--- config.mk ---
export PLATFORM = ihp-sg13g2
export DESIGN_NAME = display_mux
export DESIGN_NICKNAME = d
export VERILOG_FILES = /design/src/rtl/display_pkg.sv /design/src/rtl/slot_timer.sv /design/src/rtl/display_mux.sv
export SDC_FILE = /design/constraint.sdc
export NUM_CORES = 1
export LEC_CHECK = 0
export ABC_AREA = 1
export ABC_CLOCK_PERIOD_IN_PS = 3100
export BUFFER_PORTS_ARGS = -buffer_cell sg13g2_buf_2
export CAP_MARGIN = 10
export CORE_ASPECT_RATIO = 1.4
export CORE_MARGIN = 20
export CORE_UTILIZATION = 45
export DETAILED_ROUTE_END_ITERATION = 16
export PLACE_DENSITY_LB_ADDON = 0.25
export REMOVE_ABC_BUFFERS = 1
export SLEW_MARGIN = 20
export SYNTH_ARGS = -nofsm -noshare
export SYNTH_HDL_FRONTEND = slang
export SYNTH_HIERARCHICAL = 1
export SYNTH_SLANG_ARGS = --single-unit
export TNS_END_PERCENT = 10
--- constraint.sdc ---
create_clock -name clk -period 3.1 [get_ports clk]
set_input_delay 0.62 -clock clk [delete_from_list [all_inputs] [get_ports clk]]
set_output_delay 0.62 -clock clk [all_outputs]
set_load 0.02 [all_outputs]
--- src/rtl/display_pkg.sv ---
// display_pkg: shared types and constants for the two-digit display multiplexer.
//   mux_state_t       - refresh sequencer states (GAP0/GAP1 used only with
//                       DISPLAY_DEAD_TIME_EN)
//   ANODE_ON/OFF      - anode enable levels for the PNP drivers (active low)
//   SLOT_CYCLES_DEF   - default lit time per digit at 48 MHz (~1 kHz per digit)
//   BLANK_CYCLES_DEF  - default dead time between digits
package display_pkg;

  typedef enum logic [2:0] {
    OFF  = 3'd0,
    DIG0 = 3'd1,
    GAP0 = 3'd2,
    DIG1 = 3'd3,
    GAP1 = 3'd4
  } mux_state_t;

  localparam logic ANODE_ON  = 1'b0;
  localparam logic ANODE_OFF = 1'b1;

  localparam int SLOT_CYCLES_DEF  = 24000;
  localparam int BLANK_CYCLES_DEF = 480;

endpackage

--- src/rtl/slot_timer.sv ---
// slot_timer: up-counter timing one display slot or gap.
//   clk     - system clock
//   reset_n - asynchronous active-low reset (count to 0)
//   clr     - synchronous clear, asserted on every state entry
//   limit   - length of the current interval in cycles (>= 1)
//   done    - high while the count sits on its terminal value limit-1
// The counter stops on the terminal value instead of wrapping, so a held
// state never sees a spurious second terminal count.
module slot_timer
  import display_pkg::*;
#(
  parameter int CNT_W = 1
) (
  input  logic           clk,
  input  logic           reset_n,
  input  logic           clr,
  input  logic [CNT_W:0] limit,
  output logic           done
);

  localparam logic [CNT_W:0]   LIM_ONE = 1;
  localparam logic [CNT_W-1:0] CNT_ONE = 1;

  logic [CNT_W-1:0] cnt_q, cnt_d;
  logic [CNT_W:0]   last;

  assign last = limit - LIM_ONE;
  assign done = ({1'b0, cnt_q} == last);

  always_comb begin
    cnt_d = cnt_q;
    if (clr) begin
      cnt_d = '0;
    end else if (!done) begin
      cnt_d = cnt_q + CNT_ONE;
    end
  end

  always_ff @(posedge clk or negedge reset_n) begin
    if (!reset_n) begin
      cnt_q <= '0;
    end else begin
      cnt_q <= cnt_d;
    end
  end

endmodule

--- src/rtl/display_mux.sv ---
// display_mux: time-multiplexes two hex digits onto one seg_display decoder
// and drives the two active-low common-anode enables.
//   clk        - 48 MHz system clock
//   reset_n    - asynchronous active-low reset
//   s0, s1     - hex values for digit 0 (left) and digit 1 (right)
//   s          - hex value presented to seg_display (registered)
//   an0_n      - digit 0 anode enable, low = lit (registered)
//   an1_n      - digit 1 anode enable, low = lit (registered)
//   frame_tick - one-cycle pulse on the first cycle of each new frame
// Optional build macro DISPLAY_DEAD_TIME_EN inserts BLANK_CYCLES of all-off
// time after each digit to hide transistor turn-off ghosting.
module display_mux
  import display_pkg::*;
#(
  parameter int SLOT_CYCLES  = SLOT_CYCLES_DEF,
  parameter int BLANK_CYCLES = BLANK_CYCLES_DEF
) (
  input  logic       clk,
  input  logic       reset_n,
  input  logic [3:0] s0,
  input  logic [3:0] s1,
  output logic [3:0] s,
  output logic       an0_n,
  output logic       an1_n,
  output logic       frame_tick
);

  localparam int CNT_MAX = (SLOT_CYCLES > BLANK_CYCLES) ? SLOT_CYCLES : BLANK_CYCLES;
  localparam int CNT_W   = (CNT_MAX <= 2) ? 1 : $clog2(CNT_MAX);

  localparam logic [CNT_W:0] SLOT_LIM  = (CNT_W+1)'(SLOT_CYCLES);
  localparam logic [CNT_W:0] BLANK_LIM = (CNT_W+1)'(BLANK_CYCLES);

  mux_state_t     state_q, state_d;
  logic [3:0]     s_q, s_d;
  logic           an0_n_q, an0_n_d;
  logic           an1_n_q, an1_n_d;
  logic           frame_tick_q, frame_tick_d;
  logic           entering;
  logic           done;
  logic [CNT_W:0] limit;

  // Gaps use the blank length; everything else (including OFF) the slot length.
  assign limit    = (state_q == GAP0 || state_q == GAP1) ? BLANK_LIM : SLOT_LIM;
  assign entering = (state_d != state_q);

  slot_timer #(
    .CNT_W(CNT_W)
  ) u_slot_timer (
    .clk    (clk),
    .reset_n(reset_n),
    .clr    (entering),
    .limit  (limit),
    .done   (done)
  );

  always_comb begin
    state_d = state_q;
    unique case (state_q)
      OFF: state_d = DIG0;
`ifdef DISPLAY_DEAD_TIME_EN
      DIG0: if (done) state_d = GAP0;
      GAP0: if (done) state_d = DIG1;
      DIG1: if (done) state_d = GAP1;
      GAP1: if (done) state_d = DIG0;
`else
      DIG0: if (done) state_d = DIG1;
      DIG1: if (done) state_d = DIG0;
      GAP0: state_d = DIG1;
      GAP1: state_d = DIG0;
`endif
      default: state_d = OFF;
    endcase
  end

  // Outputs change only on state entry, so digit inputs are sampled exactly
  // once per slot and mid-slot changes wait for the next entry.
  always_comb begin
    s_d          = s_q;
    an0_n_d      = an0_n_q;
    an1_n_d      = an1_n_q;
    frame_tick_d = 1'b0;
    if (entering) begin
      unique case (state_d)
        DIG0: begin
          s_d          = s0;
          an0_n_d      = ANODE_ON;
          an1_n_d      = ANODE_OFF;
          frame_tick_d = (state_q == DIG1) || (state_q == GAP1);
        end
        DIG1: begin
          s_d     = s1;
          an0_n_d = ANODE_OFF;
          an1_n_d = ANODE_ON;
        end
        GAP0, GAP1: begin
          an0_n_d = ANODE_OFF;
          an1_n_d = ANODE_OFF;
        end
        default: begin
          an0_n_d = ANODE_OFF;
          an1_n_d = ANODE_OFF;
        end
      endcase
    end
  end

  always_ff @(posedge clk or negedge reset_n) begin
    if (!reset_n) begin
      state_q      <= OFF;
      s_q          <= 4'h0;
      an0_n_q      <= ANODE_OFF;
      an1_n_q      <= ANODE_OFF;
      frame_tick_q <= 1'b0;
    end else begin
      state_q      <= state_d;
      s_q          <= s_d;
      an0_n_q      <= an0_n_d;
      an1_n_q      <= an1_n_d;
      frame_tick_q <= frame_tick_d;
    end
  end

  assign s          = s_q;
  assign an0_n      = an0_n_q;
  assign an1_n      = an1_n_q;
  assign frame_tick = frame_tick_q;

endmodule

--- ihp-sg13g2_excerpts/config.mk ---
# Excerpt of ihp-sg13g2/config.mk
# A value set with ?= is a default, which the design's own settings replace.
export DONT_USE_CELLS += \
sg13g2_lgcp_1 \
sg13g2_sighold \
sg13g2_slgcp_1 \
sg13g2_dfrbp_2
export CORE_MARGIN ?= 17.5
export PLACE_DENSITY ?= 0.65
export MIN_ROUTING_LAYER    ?= Metal2
export MAX_ROUTING_LAYER    ?= Metal5
--- ihp-sg13g2_excerpts/tech.lef ---
# Excerpt of ihp-sg13g2/lef/sg13g2_tech.lef
LAYER Metal2
  TYPE ROUTING ;
  DIRECTION VERTICAL ;
  PITCH 0.48 ;
  WIDTH 0.20 ;
END Metal2
LAYER Metal3
  TYPE ROUTING ;
  DIRECTION HORIZONTAL ;
  PITCH 0.42 ;
  WIDTH 0.20 ;
END Metal3
LAYER Metal4
  TYPE ROUTING ;
  DIRECTION VERTICAL ;
  PITCH 0.48 ;
  WIDTH 0.20 ;
END Metal4
LAYER Metal5
  TYPE ROUTING ;
  DIRECTION HORIZONTAL ;
  PITCH 0.42 ;
  WIDTH 0.20 ;
END Metal5
# Excerpt of ihp-sg13g2/lef/sg13g2_stdcell.lef
SITE CoreSite
  CLASS CORE ;
  SIZE 0.48 BY 3.78 ;
END CoreSite
--- ihp-sg13g2_excerpts/setRC.tcl ---
# Excerpt of ihp-sg13g2/setRC.tcl
# Resistance in kohm and capacitance in pF, per um of wire. Final timing uses extracted values instead.
set_layer_rc -layer Metal2 -resistance 2.53519E-03 -capacitance 1.69121E-04
set_layer_rc -layer Metal3 -resistance 1.54329E-03 -capacitance 1.82832E-04
set_layer_rc -layer Metal4 -resistance 6.31424E-04 -capacitance 1.66454E-04
set_layer_rc -layer Metal5 -resistance 6.84051E-04 -capacitance 8.57431E-05
set_wire_rc -signal -resistance 2.07259E-03 -capacitance 1.73072E-04
set_wire_rc -clock -resistance 2.48603E-03 -capacitance 1.44812E-04
--- ihp-sg13g2_excerpts/cells.lib ---
/* Parts of the Liberty data used for synthesis and timing (excerpt, values as in the source).
   Cells: for some kinds of gate, the type with the most total area after synthesis of run 1. Some
   cells of the worst setup path after synthesis of run 1 are included. Some of that path's arcs
   have their delay table, with only the index points near the path's slews and loads. Where several
   tables fit an arc's edges, the slowest sets its delay; tables that set no delay on this path are
   left out. The other tables are samples, cut to their first index points. Other cells, attributes
   and tables are omitted. */
/* ihp-sg13g2/lib/sg13g2_stdcell_typ_1p20V_25C.lib */
library (sg13g2_stdcell_typ_1p20V_25C) {
  delay_model : table_lookup;
  capacitive_load_unit (1,pf);
  leakage_power_unit : "1pW";
  time_unit : "1ns";
  voltage_unit : "1V";
  input_threshold_pct_fall : 50;
  input_threshold_pct_rise : 50;
  nom_temperature : 25;
  nom_voltage : 1.2;
  output_threshold_pct_fall : 50;
  output_threshold_pct_rise : 50;
  slew_lower_threshold_pct_fall : 20;
  slew_lower_threshold_pct_rise : 20;
  slew_upper_threshold_pct_fall : 80;
  slew_upper_threshold_pct_rise : 80;
  operating_conditions (sg13g2_stdcell_typ_1p20V_25C) {
    process : 1;
    temperature : 25;
    voltage : 1.2;
  }
  power_lut_template (POWER_7x7ds1) {
    variable_1 : input_transition_time;
    variable_2 : total_output_net_capacitance;
  }
  lu_table_template (TIMING_DELAY_7x7ds1) {
    variable_1 : input_net_transition;
    variable_2 : total_output_net_capacitance;
  }
  power_lut_template (passive_POWER_7x1ds1) {
    variable_1 : input_transition_time;
  }
  cell (sg13g2_buf_4) {
    area : 14.5152;
    pin (X) {
      direction : "output";
      function : "A";
      timing () {
        related_pin : "A";
        timing_sense : positive_unate;
        timing_type : combinational;
        cell_rise (TIMING_DELAY_7x7ds1) {
          index_1 ("0.0186, 0.0966");
          index_2 ("0.001, 0.0936");
          values ( \
            "0.0708627, 0.146472", \
            "0.112562, 0.189354" \
          );
        }
      }
    }
    pin (A) {
      direction : "input";
      capacitance : 0.00370215;
      rise_capacitance : 0.0038592;
      fall_capacitance : 0.00354511;
    }
  }
  cell (sg13g2_dfrbpq_1) {
    area : 48.9888;
    cell_leakage_power : 510.516;
    pin (Q) {
      direction : "output";
      function : "IQ";
    }
    pin (CLK) {
      direction : "input";
      capacitance : 0.00276968;
      rise_capacitance : 0.00296935;
      fall_capacitance : 0.00253673;
      internal_power () {
        rise_power (passive_POWER_7x1ds1) {
          index_1 ("0.0186, 0.0966");
          values ( \
            "0.0110468, 0.0106605" \
          );
        }
      }
    }
    pin (D) {
      direction : "input";
      capacitance : 0.00141962;
      rise_capacitance : 0.00140953;
      fall_capacitance : 0.00142972;
    }
    pin (RESET_B) {
      direction : "input";
      capacitance : 0.00508666;
      rise_capacitance : 0.00509659;
      fall_capacitance : 0.00507838;
    }
    ff (IQ,IQN) {
      clear : "RESET_B'";
      clocked_on : "CLK";
      next_state : "D";
    }
  }
  cell (sg13g2_inv_2) {
    area : 7.2576;
    pin (Y) {
      direction : "output";
      function : "!(A)";
      timing () {
        related_pin : "A";
        timing_sense : negative_unate;
        timing_type : combinational;
        cell_fall (TIMING_DELAY_7x7ds1) {
          index_1 ("0.0966, 0.174, 0.3294");
          index_2 ("0.001, 0.0468");
          values ( \
            "0.0342181, 0.117249", \
            "0.0429622, 0.15119", \
            "0.0539328, 0.201876" \
          );
        }
      }
    }
    pin (A) {
      direction : "input";
      capacitance : 0.00567488;
      rise_capacitance : 0.0057764;
      fall_capacitance : 0.00557335;
    }
  }
  cell (sg13g2_nand2_1) {
    area : 7.2576;
    cell_leakage_power : 81.2456;
    pin (Y) {
      direction : "output";
      function : "!(A*B)";
      timing () {
        related_pin : "B";
        timing_sense : negative_unate;
        timing_type : combinational;
        cell_fall (TIMING_DELAY_7x7ds1) {
          index_1 ("0.0186, 0.0966, 0.174");
          index_2 ("0.001, 0.0234");
          values ( \
            "0.0350609, 0.128175", \
            "0.0596944, 0.16506", \
            "0.0739712, 0.196359" \
          );
        }
      }
      internal_power () {
        related_pin : "B";
        rise_power (POWER_7x7ds1) {
          index_1 ("0.0186, 0.0966, 0.174");
          index_2 ("0.001, 0.0234");
          values ( \
            "0.00191815, 0.00206323", \
            "0.00176814, 0.00192937", \
            "0.00188254, 0.00186873" \
          );
        }
      }
    }
    pin (A) {
      direction : "input";
      capacitance : 0.00288593;
      rise_capacitance : 0.00292764;
      fall_capacitance : 0.00284422;
    }
    pin (B) {
      direction : "input";
      capacitance : 0.00297812;
      rise_capacitance : 0.00309603;
      fall_capacitance : 0.0028602;
    }
  }
  cell (sg13g2_nor2_1) {
    area : 7.2576;
    pin (Y) {
      direction : "output";
      function : "!(A+B)";
      timing () {
        related_pin : "A";
        timing_sense : negative_unate;
        timing_type : combinational;
        cell_rise (TIMING_DELAY_7x7ds1) {
          index_1 ("0.0186, 0.0966");
          index_2 ("0.001, 0.0234, 0.039");
          values ( \
            "0.0419479, 0.172917, 0.262696", \
            "0.0656106, 0.20404, 0.294121" \
          );
        }
      }
    }
    pin (A) {
      direction : "input";
      capacitance : 0.00304068;
      rise_capacitance : 0.00301218;
      fall_capacitance : 0.00306918;
    }
    pin (B) {
      direction : "input";
      capacitance : 0.00291906;
      rise_capacitance : 0.00299277;
      fall_capacitance : 0.00284534;
    }
  }
  cell (sg13g2_xnor2_1) {
    area : 14.5152;
    cell_leakage_power : 194.767;
    pin (Y) {
      direction : "output";
      function : "!(A^B)";
      timing () {
        related_pin : "B";
        timing_sense : positive_unate;
        timing_type : combinational;
        when : "A";
        cell_fall (TIMING_DELAY_7x7ds1) {
          index_1 ("0.0186, 0.0966, 0.174");
          index_2 ("0.001, 0.0234");
          values ( \
            "0.0719399, 0.16319", \
            "0.103958, 0.197621", \
            "0.124748, 0.219568" \
          );
        }
      }
    }
    pin (A) {
      direction : "input";
      capacitance : 0.00562179;
      rise_capacitance : 0.00565498;
      fall_capacitance : 0.0055886;
    }
    pin (B) {
      direction : "input";
      capacitance : 0.00508831;
      rise_capacitance : 0.00510961;
      fall_capacitance : 0.00506701;
    }
  }
}
* The excerpt's cells in the synthesized netlist of run 1
Cells by type:
- dfrbpq_1 | number 24, area 1175.7 um^2
- nand2_1 | number 81, area 587.9 um^2
- xnor2_1 | number 20, area 290.3 um^2
- nor2_1 | number 13, area 94.3 um^2
- buf_4 | number 2, area 29.0 um^2
- inv_2 | number 3, area 21.8 um^2
- types not in the excerpt (20) | number 118, area 1030.5 um^2
- all cells | number 261, area 3229.6 um^2

* Slew, load and delay along the worst setup path after synthesis of run 1
No wires, ideal clock.
Launch: path kind flip-flop to flip-flop, clock arrival at the launching flip-flop 0.0000 ns
Arcs:
- dfrbpq_1 | pins CLK->Q, edges rise->rise, slew at the input 0.0000 ns, load capacitance 0.0115 pF, arc delay 0.1778 ns, arrival at the output 0.1778 ns
- inv_1 | pins A->Y, edges rise->fall, slew at the input 0.0574 ns, load capacitance 0.0057 pF, arc delay 0.0434 ns, arrival at the output 0.2213 ns
- nor2_1 | pins B->Y, edges fall->rise, slew at the input 0.0312 ns, load capacitance 0.0170 pF, arc delay 0.1351 ns, arrival at the output 0.3564 ns
- nand2b_1 | pins A_N->Y, edges rise->rise, slew at the input 0.1576 ns, load capacitance 0.0059 pF, arc delay 0.1164 ns, arrival at the output 0.4728 ns
- nand2_1 | pins A->Y, edges rise->fall, slew at the input 0.0409 ns, load capacitance 0.0051 pF, arc delay 0.0547 ns, arrival at the output 0.5275 ns
- xnor2_1 | pins B->Y, edges fall->fall, slew at the input 0.0449 ns, load capacitance 0.0031 pF, arc delay 0.0912 ns, arrival at the output 0.6188 ns
- nor2_1 | pins A->Y, edges fall->rise, slew at the input 0.0422 ns, load capacitance 0.0029 pF, arc delay 0.0606 ns, arrival at the output 0.6794 ns
- nand2_1 | pins A->Y, edges rise->fall, slew at the input 0.0459 ns, load capacitance 0.0028 pF, arc delay 0.0464 ns, arrival at the output 0.7258 ns
- nor2b_1 | pins A->Y, edges fall->rise, slew at the input 0.0341 ns, load capacitance 0.0029 pF, arc delay 0.0515 ns, arrival at the output 0.7773 ns
- nand2_1 | pins A->Y, edges rise->fall, slew at the input 0.0462 ns, load capacitance 0.0055 pF, arc delay 0.0585 ns, arrival at the output 0.8358 ns
- nor2b_2 | pins A->Y, edges fall->rise, slew at the input 0.0482 ns, load capacitance 0.0088 pF, arc delay 0.0626 ns, arrival at the output 0.8983 ns
- nand3_1 | pins A->Y, edges rise->fall, slew at the input 0.0588 ns, load capacitance 0.0027 pF, arc delay 0.0681 ns, arrival at the output 0.9664 ns
- nor4_1 | pins D->Y, edges fall->rise, slew at the input 0.0547 ns, load capacitance 0.0113 pF, arc delay 0.2065 ns, arrival at the output 1.1730 ns
- nand2b_2 | pins A_N->Y, edges rise->rise, slew at the input 0.2486 ns, load capacitance 0.0161 pF, arc delay 0.1760 ns, arrival at the output 1.3490 ns
- buf_4 | pins A->X, edges rise->rise, slew at the input 0.0574 ns, load capacitance 0.0357 pF, arc delay 0.1202 ns, arrival at the output 1.4691 ns
- buf_1 | pins A->X, edges rise->rise, slew at the input 0.0533 ns, load capacitance 0.0323 pF, arc delay 0.1553 ns, arrival at the output 1.6244 ns
- inv_2 | pins A->Y, edges rise->fall, slew at the input 0.1397 ns, load capacitance 0.0202 pF, arc delay 0.0799 ns, arrival at the output 1.7043 ns
- nand3_1 | pins C->Y, edges fall->rise, slew at the input 0.0574 ns, load capacitance 0.0031 pF, arc delay 0.0531 ns, arrival at the output 1.7574 ns
- nand2_1 | pins B->Y, edges rise->fall, slew at the input 0.0400 ns, load capacitance 0.0014 pF, arc delay 0.0437 ns, arrival at the output 1.8011 ns
End of the path: arrival time 1.8011 ns, required time 2.9803 ns, path slack 1.1792 ns

==> impl_summary.txt, run 1 <==
----------------------------------------------------
[Setup path]
  Path type of the worst setup path ... flop to flop
  Signal arrival time at the worst endpoint ... 2340 ps
  Critical Path Most Common Cell ... nand2_1
  Startpoint class of the critical path ... flop
  Setup slack on the worst flop-to-flop path ... 820 ps
  Worst path slowest cell ... nor4_1
  Ordered list of cells on the worst path ... inv_1 -> nor2_1 -> nand2b_1 -> nand2_1 -> xnor2_1 -> nor2_1 -> nand2_1 -> nor2b_1 -> nand2_1 -> nor2b_2 -> nand3_1 -> nor4_1 -> nand2b_2 -> buf_1 -> buf_1 -> inv_1 -> nand2_1 -> nand3_1
  Maximum single-stage delay on the critical path ... 270 ps
  Crit Path Max Fanout ... 8
  Data required time of the worst path ... roughly 3200 ps
  Endpoint kind of the worst setup timing path ... flop

[Detailed routing]
  WL final ... ~5400 um
  Via Count ... 1611
  Number of routed nets with antenna violations ... 0
  Number of vias per cell after detailed routing ... roughly 5
  Routed length on Metal3 ... just under 2000 um
  First-pass iteration count of the detailed router ... 4
  Length of routed Metal4 wiring ... 69 um
  Drt wl/cell ... 17.0 um
  Wire length on Metal2 ... 3430 um
  First-iteration detailed-routing DRC count ... between 80 and 90
  DRC ... 0

[Final layout]
  Fraction of layout instances using a drive strength above 1 ... 11.9%
  Final Non-Filler Cells ... 319
  Most common cell after layout, fill and taps aside ... nand2_1
  ANT cells ... 0
  Highest-count cells in the layout ignoring fill and taps ... nand2_1 (81), nand3_1 (43), inv_1 (28)
  Area growth from synthesis to layout ... 14.6%
  Total number of nets in the final design ... 331
  Fill cell count ... 419
  Util after Layout ... 55.1%

[Clock network]
  Clock-pin slew reported for the worst setup and hold paths after clock tree synthesis ... 50 ps
  Clock network latency to the later pin of the worst-skew pair ... 190 ps
  Number of H-tree levels ... 2
  CTS tree ... done
  Clock Sink Count ... 24
  Number of gates given a new drive strength after cts ... 0
  Maximum clock path buffer count ... 2
  Num CTS Buffers ... 5
  CTS Root Buffer Type ... buf_4
  Number of buffers inserted for hold repair after clock tree synthesis ... 0
  Setup bufs post-CTS ... 0

[STA]
  Actual slew at the worst max-slew pin ... 321 ps
  Skew final ... just under 10 ps
  Max Fclk ... 439 MHz
  Count of final setup violators ... 0
  Number of hold violations in the final report ... 0
  Number of max-slew violations in the final report ... 0
  RSZ-0062 raised after global routing ... no
  Sum Neg Setup Slack ... 0 ps
  Max-fanout violation count ... 0
  Share of the clock period used by the worst path ... 73.5%
  Shortest clock period the worst path allows after layout ... between 2000 and 2500 ps
  Slew headroom ... a little under 90%

[Global route]
  Via count of the first global-routing pass ... between 1.5k and 2k
  Antenna violations before repair ... 0
  Maximum number of pins on one net before global-route repair ... 9
  Wire length of the first global-routing pass ... 9170 um
  Total global routing track utilization ... 5.27%
  Grt total ovfl ... 0

[Pwr]
  Power density over cell area ... 163 nW/um^2
  Leakage power ... 194 nW
  Max VDD drop ... 4720 uV

[Flow run]
  Number of max-cap violations ... 0

[Die]
  Chip Height ... 140 um
  Floorplan die width ... 112 um
  Well-tap cell count ... 0
  Die Footprint ... 15700 um^2
  Core footprint ... 6710 um^2
  Initial Util ... 48.1%
  I/O pin total ... 17
  Std-Cell Rows ... 25

[Synth]
  Cell count after synthesis ... 261
  Dominant cells by area after synthesis ... dfrbpq_1 (36%), nand2_1 (18%), nand3_1 (12%)
  Cell accounting for the most synthesized area ... dfrbpq_1
  Post-synthesis average cell area ... approximately 12 um^2
  Cell area after synthesis ... 3230 um^2
  Number of library cell types mapped by synthesis ... 26
  Yosys synthesis warning count ... 4
  Share of the synthesized area in the top cell type ... 36.4%
  Sequential fraction of the synthesis area ... 36.4%
  Number of storage elements in the synthesis netlist ... 24

[Place]
  Number of I/O port buffers ... 16
  Global placement routability congestion ... 0.483
  HPWL Detailed ... 4450 um
  Number of cells in the design after placement ... 314

[Outcome]
  Outcome ... completed

[Min path]
  Class of the most critical hold timing path ... flop to flop

----------------------------------------------------
sequential cells by signal (all words and copies together), names as in the netlist:
register / cells
frame_tick: 1
state_q: 2
u_slot_timer/cnt_q: 15
an0_n: 1
an1_n: 1
s: 4
per-layer routing:
| layer | vias up | share of wire (%) | track usage [%] |
|---|---|---|---|
| Metal3 | 22 | 35 | 7.09 |
| Metal5 | - | 0 | 0 |
| Metal4 | 0 | 1.3 | 0 |
| Metal1 | 936 | - | - |
| Metal2 | 653 | 63 | 15.0 |
kinds of logic after synthesis:
| family | synth area share (%) |
|---|---|
| buf+inv | 6.52 |
| flops | 36.4 |
| compound gates | 5.00 |
| other cells | 0.449 |
| xor+xnor | 9.89 |
| simple gates | 41.7 |
synthesized netlist by cell type, drive strengths merged:
| library cell | n |
|---|---|
| dfrbpq | 24 |
| nand2 | 86 |
| nor2 | 17 |
| nand3b | 1 |
| nand4 | 2 |
| a22oi | 1 |
| nor4 | 1 |
| o21ai | 2 |
| nor3 | 2 |
| nor2b | 7 |
| tiehi | 1 |
| xor2 | 2 |
| a21oi | 14 |
| nand2b | 3 |
| nand3 | 43 |
| tielo | 1 |
| xnor2 | 20 |
| inv | 31 |
| buf | 3 |
per-stage QoR:
stage / instance area (um^2) / setup slack, ps / total power [W] / hold slack (ps)
after floorplan: 3410 / 1330 / 0.000464 / 281
after global placement: 3630 / 953 / 0.000482 / 298
after detailed placement: 3630 / 858 / 0.000482 / 306
after CTS: 3700 / 817 / 0.000607 / 319
after global routing: 3700 / 591 / 0.000626 / 334
final: 3700 / 823 / 0.000604 / 313
final cells by class:
| cell class | count | area [um^2] | area share, % |
|---|---|---|---|
| timing repair buffer | 26 | 218 | 5.88 |
| multi-input combinational | 201 | 1830 | 49.4 |
| clock buffer | 5 | 72.6 | 1.96 |
| tie | 32 | 232 | 6.27 |
| sequential | 24 | 1180 | 31.8 |
| inverter | 31 | 174 | 4.71 |
critical path, delay by kind of cell (launching register included):
kind / cells / cell delay [ps]
AND/OR/NAND/NOR: 13 / 1370
XOR/XNOR: 1 / 100
buffers and inverters: 4 / 460
flip-flops: 1 / 210
report_power, final:
part	internal (W)	switching (W)
Sequential	0.000424	0.00000484
Clock	0.0000596	0.0000669
Combinational	0.0000193	0.0000291
Total	0.000503	0.000101
final timing paths:
kind                                      start  depth (start not counted)                                 end
setup reg to reg           state_q[1]$_DFF_PN0_                         18                    s[3]$_DFFE_PN0P_
hold reg to reg               an0_n$_DFFE_PN1P_                          2                   an0_n$_DFFE_PN1P_
min in group asynchronous               reset_n                          1  u_slot_timer/cnt_q[13]$_DFFE_PN0P_
setup / recovery           state_q[1]$_DFF_PN0_                         18                    s[3]$_DFFE_PN0P_
hold / removal                an0_n$_DFFE_PN1P_                          2                   an0_n$_DFFE_PN1P_
max in group asynchronous               reset_n                          3   u_slot_timer/cnt_q[3]$_DFFE_PN0P_
(Power assumes the default switching activity.)
==> run 2: changes to the inputs <==
ABC_CLOCK_PERIOD_IN_PS = 2400   (was 3100)
clock period = 2.4 ns   (was 3.1 ns; I/O delays follow)
==> run 2 against run 1 <==
Against the previous run:
- die area stayed put
- maximum frequency is 9.6% higher
- clock skew is 4.0 ps lower
- first-iteration DRC count did not move
- via count is essentially flat
- total power up 29%
- count of clock-buffer cells in the layout stayed put
==> impl_summary.txt, run 2 (synthesis results as in run 1) <==
----------------------------------------------------
[Outcome]
  Outcome ... completed

[Final layout]
  Max FFs per register ... 15 (unchanged)
  Area growth from synthesis to layout ... 14.6% (unchanged)
  Area of all placed cells without fillers ... 3700 um^2 (unchanged)
  Util after Layout ... 55.1% (unchanged)
  Largest reg by FF count ... u_slot_timer/cnt_q
  Fraction of layout instances using a drive strength above 1 ... 11.9% (unchanged)
  ANT cells ... 0 (unchanged)
  Highest-count cells in the layout ignoring fill and taps ... nand2_1 (81), nand3_1 (43), inv_1 (28)
  Total number of nets in the final design ... 331 (unchanged)
  Most common cell after layout, fill and taps aside ... nand2_1

[Die]
  Floorplan die width ... 112 um (unchanged)
  Initial Util ... 48.1% (unchanged)
  Std-Cell Rows ... 25 (unchanged)
  I/O pin total ... 17 (unchanged)
  Well-tap cell count ... 0 (unchanged)
  Chip Height ... 140 um (unchanged)
  Core footprint ... 6710 um^2 (unchanged)
  Die Footprint ... 15700 um^2 (unchanged)

[Setup path]
  Signal arrival time at the worst endpoint ... 2150 ps (-190 ps)
  Startpoint class of the critical path ... flop
  Data required time of the worst path ... 2470 ps (-690 ps)
  Endpoint kind of the worst setup timing path ... flop
  Critical Path Most Common Cell ... nand2_1
  Crit-path leading delay family ... simple AND/OR/NAND/NOR gates
  Critical path buffers and inverters ... 3 (-1)
  Worst path slowest cell ... nor4_1
  Crit Path Max Fanout ... 8 (unchanged)
  Ordered list of cells on the worst path ... inv_1 -> nor2_1 -> nand2b_1 -> nand2_1 -> xnor2_1 -> nor2_1 -> nand2_1 -> nor2b_1 -> nand2_1 -> nor2b_2 -> nand3_1 -> nor4_1 -> nand2b_2 -> buf_1 -> inv_1 -> nand2_1 -> nand3_1
  Maximum single-stage delay on the critical path ... 250 ps (-20 ps)
  Path type of the worst setup path ... flop to flop

[Clock network]
  Clock-pin slew reported for the worst setup and hold paths after clock tree synthesis ... 50 ps (about the same)
  Number of buffers inserted for hold repair after clock tree synthesis ... 0 (unchanged)
  Clock Sink Count ... 24 (unchanged)
  CTS tree ... done
  Num CTS Buffers ... 5 (unchanged)
  CTS Root Buffer Type ... buf_4
  Clock network latency to the later pin of the worst-skew pair ... 190 ps (about the same)
  Setup bufs post-CTS ... 0 (unchanged)
  Maximum clock path buffer count ... 2 (unchanged)
  Number of gates given a new drive strength after cts ... 0 (unchanged)
  Number of H-tree levels ... 2 (unchanged)

[Pwr]
  Max VDD drop ... 1500 uV (-68%)
  Power density over cell area ... 211 nW/um^2 (+29%)
  Leakage power ... 196 nW (+1.0%)

[STA]
  Max-fanout violation count ... 0 (unchanged)
  Share of the clock period used by the worst path ... 86.6% (+13 points)
  Worst slack on hold paths ... 314 ps (+1.23 ps)
  Sum Neg Setup Slack ... 0 ps (unchanged)
  RSZ-0062 raised after global routing ... no
  Actual slew at the worst max-slew pin ... 304 ps (-17.2 ps)
  Slew headroom ... 87.9% (+0.69 points)
  Count of final setup violators ... 0 (unchanged)
  Number of max-slew violations in the final report ... 0 (unchanged)
  Shortest clock period the worst path allows after layout ... 2080 ps (-199 ps)
  Max Fclk ... 481 MHz (+9.6%)
  Number of hold violations in the final report ... 0 (unchanged)
  Skew final ... 5.91 ps (-3.97 ps)

[Detailed routing]
  Number of vias per cell after detailed routing ... 5.05 (about the same)
  WL final ... 5580 um (+2.9%)
  DRC ... 0 (unchanged)
  First-iteration detailed-routing DRC count ... 89 (unchanged)
  First-pass iteration count of the detailed router ... 4 (unchanged)
  Routed length on Metal3 ... 1880 um (-2.4%)
  Length of routed Metal4 wiring ... 96 um (+39%)
  Number of routed nets with antenna violations ... 0 (unchanged)
  Drt wl/cell ... 17.5 um (+2.9%)
  Via Count ... 1612 (+0.062%)
  Highest metal layer used by the detailed router ... Metal4
  Wire length on Metal2 ... 3600 um (+5.1%)

[Place]
  Cell Area, Placed ... 3630 um^2 (unchanged)
  Number of I/O port buffers ... 16 (unchanged)
  Global placement routability congestion ... 0.483 (unchanged)
  HPWL Detailed ... 4540 um (+2.2%)

[Global route]
  Via count of the first global-routing pass ... 1621 (+0.56%)
  Grt total ovfl ... 0 (unchanged)
  Total global routing track utilization ... 5.42% (+0.15 points)
  Wire length of the first global-routing pass ... 9420 um (+2.7%)
  Antenna violations before repair ... 0 (unchanged)
  Maximum number of pins on one net before global-route repair ... 9 (unchanged)

[Flow run]
  Number of max-cap violations ... 0 (unchanged)

[Min path]
  Class of the most critical hold timing path ... flop to flop

----------------------------------------------------
run 2: metrics by stage:
step           total power [W]  worst slack [ps]  instances
2_1_floorplan         0.000600               625        288
3_3_place_gp          0.000622               408        314
3_5_place_dp          0.000623               315        314
4_1_cts               0.000788               301        319
5_1_grt               0.000809              39.5        319
6_report              0.000782               322        319
run 2: worst reg2reg max path, delay by kind of cell (launching register included):
family	cells	stage delay [ps]
xor gates and xnor gates	1	90
buffers and inverters	3	320
DFF	1	210
and+or+nand+nor	13	1340
run 2: worst paths after layout:
check,from,to,slack [ps],depth (start not counted)
max in group asynchronous,reset_n,u_slot_timer/cnt_q[6]$_DFFE_PN0P_,1360,3
worst min-delay path,an1_n$_DFFE_PN1P_,an1_n$_DFFE_PN1P_,310,2
worst max-delay path,state_q[1]$_DFF_PN0_,s[3]$_DFFE_PN0P_,320,17
min in group asynchronous,reset_n,an0_n$_DFFE_PN1P_,510,1
worst min register to register,an1_n$_DFFE_PN1P_,an1_n$_DFFE_PN1P_,310,2
worst max register to register,state_q[1]$_DFF_PN0_,s[3]$_DFFE_PN0P_,320,17
run 2: layout make-up:
cell class              instances  area, um^2
fillers                       416        3010
flip-flops and latches         24        1180
repair buffers                 26         218
inverters                      31         174
tie cells                      32         232
multi-input cells             201        1830
clock buffers                   5        72.6
run 2: power breakdown:
part	internal [W]	total, W	switching [W]
logic	0.0000250	0.0000629	0.0000379
clock network	0.0000769	0.000165	0.0000877
registers	0.000548	0.000555	0.00000671
total	0.000650	0.000782	0.000132
run 2: routing by layer:
metal	vias to the layer above	track usage, %
Metal1	934	-
Metal2	658	16.0
Metal3	20	6.88
Metal4	0	0
Metal5	-	0
==> run 3: changes to the inputs <==
--- a/config.mk
+++ b/config.mk
@@ -15,5 +15,4 @@
 export DETAILED_ROUTE_END_ITERATION = 16
 export PLACE_DENSITY_LB_ADDON = 0.25
-export REMOVE_ABC_BUFFERS = 1
 export SLEW_MARGIN = 20
 export SYNTH_ARGS = -nofsm -noshare
==> constraint.sdc (replaced) <==
create_clock -name clk -period 2.4 [get_ports clk]
set_input_delay 0.36 -clock clk [delete_from_list [all_inputs] [get_ports clk]]
set_output_delay 0.36 -clock clk [all_outputs]
set_load 0.02 [all_outputs]
==> run 3 against run 2 <==
Against the previous run:
- utilization stayed put
- worst hold slack worse by 9.6 ps
- highest routed layer unchanged
- via count is 2.7% lower
- largest cell class unchanged
- clock power is 4% lower
- maximum frequency is 0.85% higher
==> impl_summary.txt, run 3 (synthesis results as in run 1) <==
----------------------------------------------------
[Final layout]
  Fraction of layout instances using a drive strength above 1 ... 11.9% (unchanged)
  Max FFs per register ... 15 (unchanged)
  Largest reg by FF count ... u_slot_timer/cnt_q
  Area growth from synthesis to layout ... 14.6% (unchanged)
  Total number of nets in the final design ... 331 (unchanged)
  Highest-count cells in the layout ignoring fill and taps ... nand2_1 (81), nand3_1 (43), inv_1 (28)
  ANT cells ... 0 (unchanged)
  Most common cell after layout, fill and taps aside ... nand2_1
  Final Non-Filler Cells ... 319 (unchanged)

[Global route]
  Total global routing track utilization ... 5.04% (-0.37 points)
  Wire length of the first global-routing pass ... 8840 um (-6.2%)
  Maximum number of pins on one net before global-route repair ... 9 (unchanged)
  Via count of the first global-routing pass ... 1514 (-6.6%)
  Antenna violations before repair ... 0 (unchanged)
  Grt total ovfl ... 0 (unchanged)

[STA]
  Share of the clock period used by the worst path ... 85.9% (-0.73 points)
  Slew headroom ... 87.5% (-0.40 points)
  RSZ-0062 raised after global routing ... no
  Max-fanout violation count ... 0 (unchanged)
  Number of max-slew violations in the final report ... 0 (unchanged)
  Number of hold violations in the final report ... 0 (unchanged)
  Skew final ... 4.15 ps (-1.77 ps)
  Shortest clock period the worst path allows after layout ... 2060 ps (-17.6 ps)
  Actual slew at the worst max-slew pin ... 314 ps (+10.0 ps)
  Sum Neg Setup Slack ... 0 ps (unchanged)
  Count of final setup violators ... 0 (unchanged)
  Final critical-path setup slack ... 339 ps (+17.6 ps)
  Max Fclk ... 485 MHz (+0.85%)

[Die]
  Floorplan die width ... 112 um (unchanged)
  Std-Cell Rows ... 25 (unchanged)
  I/O pin total ... 17 (unchanged)
  Initial Util ... 48.1% (unchanged)
  Die Footprint ... 15700 um^2 (unchanged)
  Chip Height ... 140 um (unchanged)
  Well-tap cell count ... 0 (unchanged)
  Core footprint ... 6710 um^2 (unchanged)

[Setup path]
  Crit-path leading delay family ... simple AND/OR/NAND/NOR gates
  Worst setup path end ... s[0]$_DFFE_PN0P_
  Path type of the worst setup path ... flop to flop
  Maximum single-stage delay on the critical path ... 260 ps (about the same)
  Signal arrival time at the worst endpoint ... 2130 ps (-20 ps)
  Worst path slowest cell ... nor4_1
  Endpoint of the lowest-slack register-to-register path ... s[0]$_DFFE_PN0P_
  Worst flop-to-flop path startpoint ... state_q[1]$_DFF_PN0_
  Cells on worst reg2reg path ... 16 (-1)
  Setup slack on the worst flop-to-flop path ... 340 ps (+20 ps)
  Crit Path Max Fanout ... 7 (-1)
  Startpoint class of the critical path ... flop
  Data required time of the worst path ... 2470 ps (about the same)
  Ordered list of cells on the worst path ... inv_1 -> nor2_1 -> nand2b_1 -> nand2_1 -> xnor2_1 -> nor2_1 -> nand2_1 -> nor2b_1 -> nand2_1 -> nor2b_2 -> nand3_1 -> nor4_1 -> nand2b_2 -> buf_1 -> nand3_1 -> nand3_1
  First element of the critical path ... state_q[1]$_DFF_PN0_
  Endpoint kind of the worst setup timing path ... flop
  Critical path buffers and inverters ... 2 (-1)
  Path length in cells of the critical path ... 16 (-1)

[Pwr]
  Max VDD drop ... 2880 uV (+93%)
  Part of the total power dissipated in sequential elements ... 71.4% (+0.5 points)
  Combinational share of power ... 8.1% (about the same)
  Leakage power ... 192 nW (-2.0%)
  Power density over cell area ... 210 nW/um^2 (-0.82%)
  Clk pwr share ... 20.5% (-0.6 points)
  Sw Ratio ... 16.2% (-0.71 points)
  Power Internal ... 0.000650 W (about the same)
  Power spent charging and discharging nets ... 0.000126 W (-5.0%)

[Flow run]
  Number of max-cap violations ... 0 (unchanged)

[Clock network]
  Number of H-tree levels ... 2 (unchanged)
  Clock Sink Count ... 24 (unchanged)
  Maximum clock path buffer count ... 2 (unchanged)
  Clock network latency to the later pin of the worst-skew pair ... 190 ps (about the same)
  Number of buffers inserted for hold repair after clock tree synthesis ... 0 (unchanged)
  Setup bufs post-CTS ... 0 (unchanged)
  Num CTS Buffers ... 5 (unchanged)
  Number of gates given a new drive strength after cts ... 0 (unchanged)
  Clock-pin slew reported for the worst setup and hold paths after clock tree synthesis ... 40 ps (about the same)
  CTS Root Buffer Type ... buf_4
  CTS tree ... done

[Detailed routing]
  Drt wl/cell ... 16.6 um (-4.8%)
  Number of routed nets with antenna violations ... 0 (unchanged)
  Number of vias per cell after detailed routing ... 4.92 (-2.7%)
  WL final ... 5310 um (-4.8%)
  First-iteration detailed-routing DRC count ... 74 (-17%)
  Via Count ... 1569 (-2.7%)
  First-pass iteration count of the detailed router ... 4 (unchanged)
  DRC ... 0 (unchanged)

[Outcome]
  Outcome ... completed

[Min path]
  Class of the most critical hold timing path ... flop to flop

[Place]
  Global placement routability congestion ... 0.477 (-1.4%)
  Setup WS pre-CTS ... 329 ps (+14.7 ps)
  HPWL Detailed ... 4390 um (-3.3%)
  Number of I/O port buffers ... 16 (unchanged)
  Number of cells in the design after placement ... 314 (unchanged)

----------------------------------------------------
[run 3: worst min-delay path, cell delays in order (launching register included)]
cell and delay, ps:
dfrbpq_1 180, nor2_1 60, a21oi_1 30
[run 3: how the worst min path moves through the flow]
stage / startpoint / to / slack (ps) / cells past startpoint
floorplan: an0_n$_DFFE_PN1P_ / an0_n$_DFFE_PN1P_ / 280 / 2
global placement: an0_n$_DFFE_PN1P_ / an0_n$_DFFE_PN1P_ / 290 / 2
detailed placement: an1_n$_DFFE_PN1P_ / an1_n$_DFFE_PN1P_ / 290 / 2
CTS: an1_n$_DFFE_PN1P_ / an1_n$_DFFE_PN1P_ / 310 / 2
global route: u_slot_timer/cnt_q[11]$_DFFE_PN0P_ / u_slot_timer/cnt_q[11]$_DFFE_PN0P_ / 330 / 2
finish: an1_n$_DFFE_PN1P_ / an1_n$_DFFE_PN1P_ / 300 / 2
[run 3: layer usage]
metal   track usage, %  wire length (um)  up-vias
Metal5               0                 0        -
Metal3            6.51              1710       21
Metal2            14.7              3430      613
Metal1               -                 -      935
Metal4               0               167        0
[run 3: power groups by stage]
| stage | logic (W) | clock network (W) | registers, W |
|---|---|---|---|
| after floorplan | 0.0000374 | 0 | 0.000563 |
| after global placement | 0.0000612 | 0 | 0.000560 |
| after detailed placement | 0.0000614 | 0 | 0.000561 |
| after CTS | 0.0000618 | 0.000165 | 0.000554 |
| after global routing | 0.0000727 | 0.000176 | 0.000554 |
| final | 0.0000632 | 0.000159 | 0.000554 |
[run 3: final cells by class]
type                       instances  area (um^2)
timing repair buffer              26          218
fill                             430         3010
sequential                        24         1180
clock buffer                       5         72.6
multi-input combinational        201         1830
inverter                          31          174
tie                               32          232
[run 3: through the flow]
step	hold slack [ps]	instance area [um^2]	total power [W]	util, %
after floorplan	281	3450	0.000601	-
after global placement	293	3630	0.000621	54.1
after detailed placement	293	3630	0.000622	54.1
after CTS	309	3700	0.000780	55.1
after global routing	334	3700	0.000803	55.1
final	305	3700	0.000776	55.1
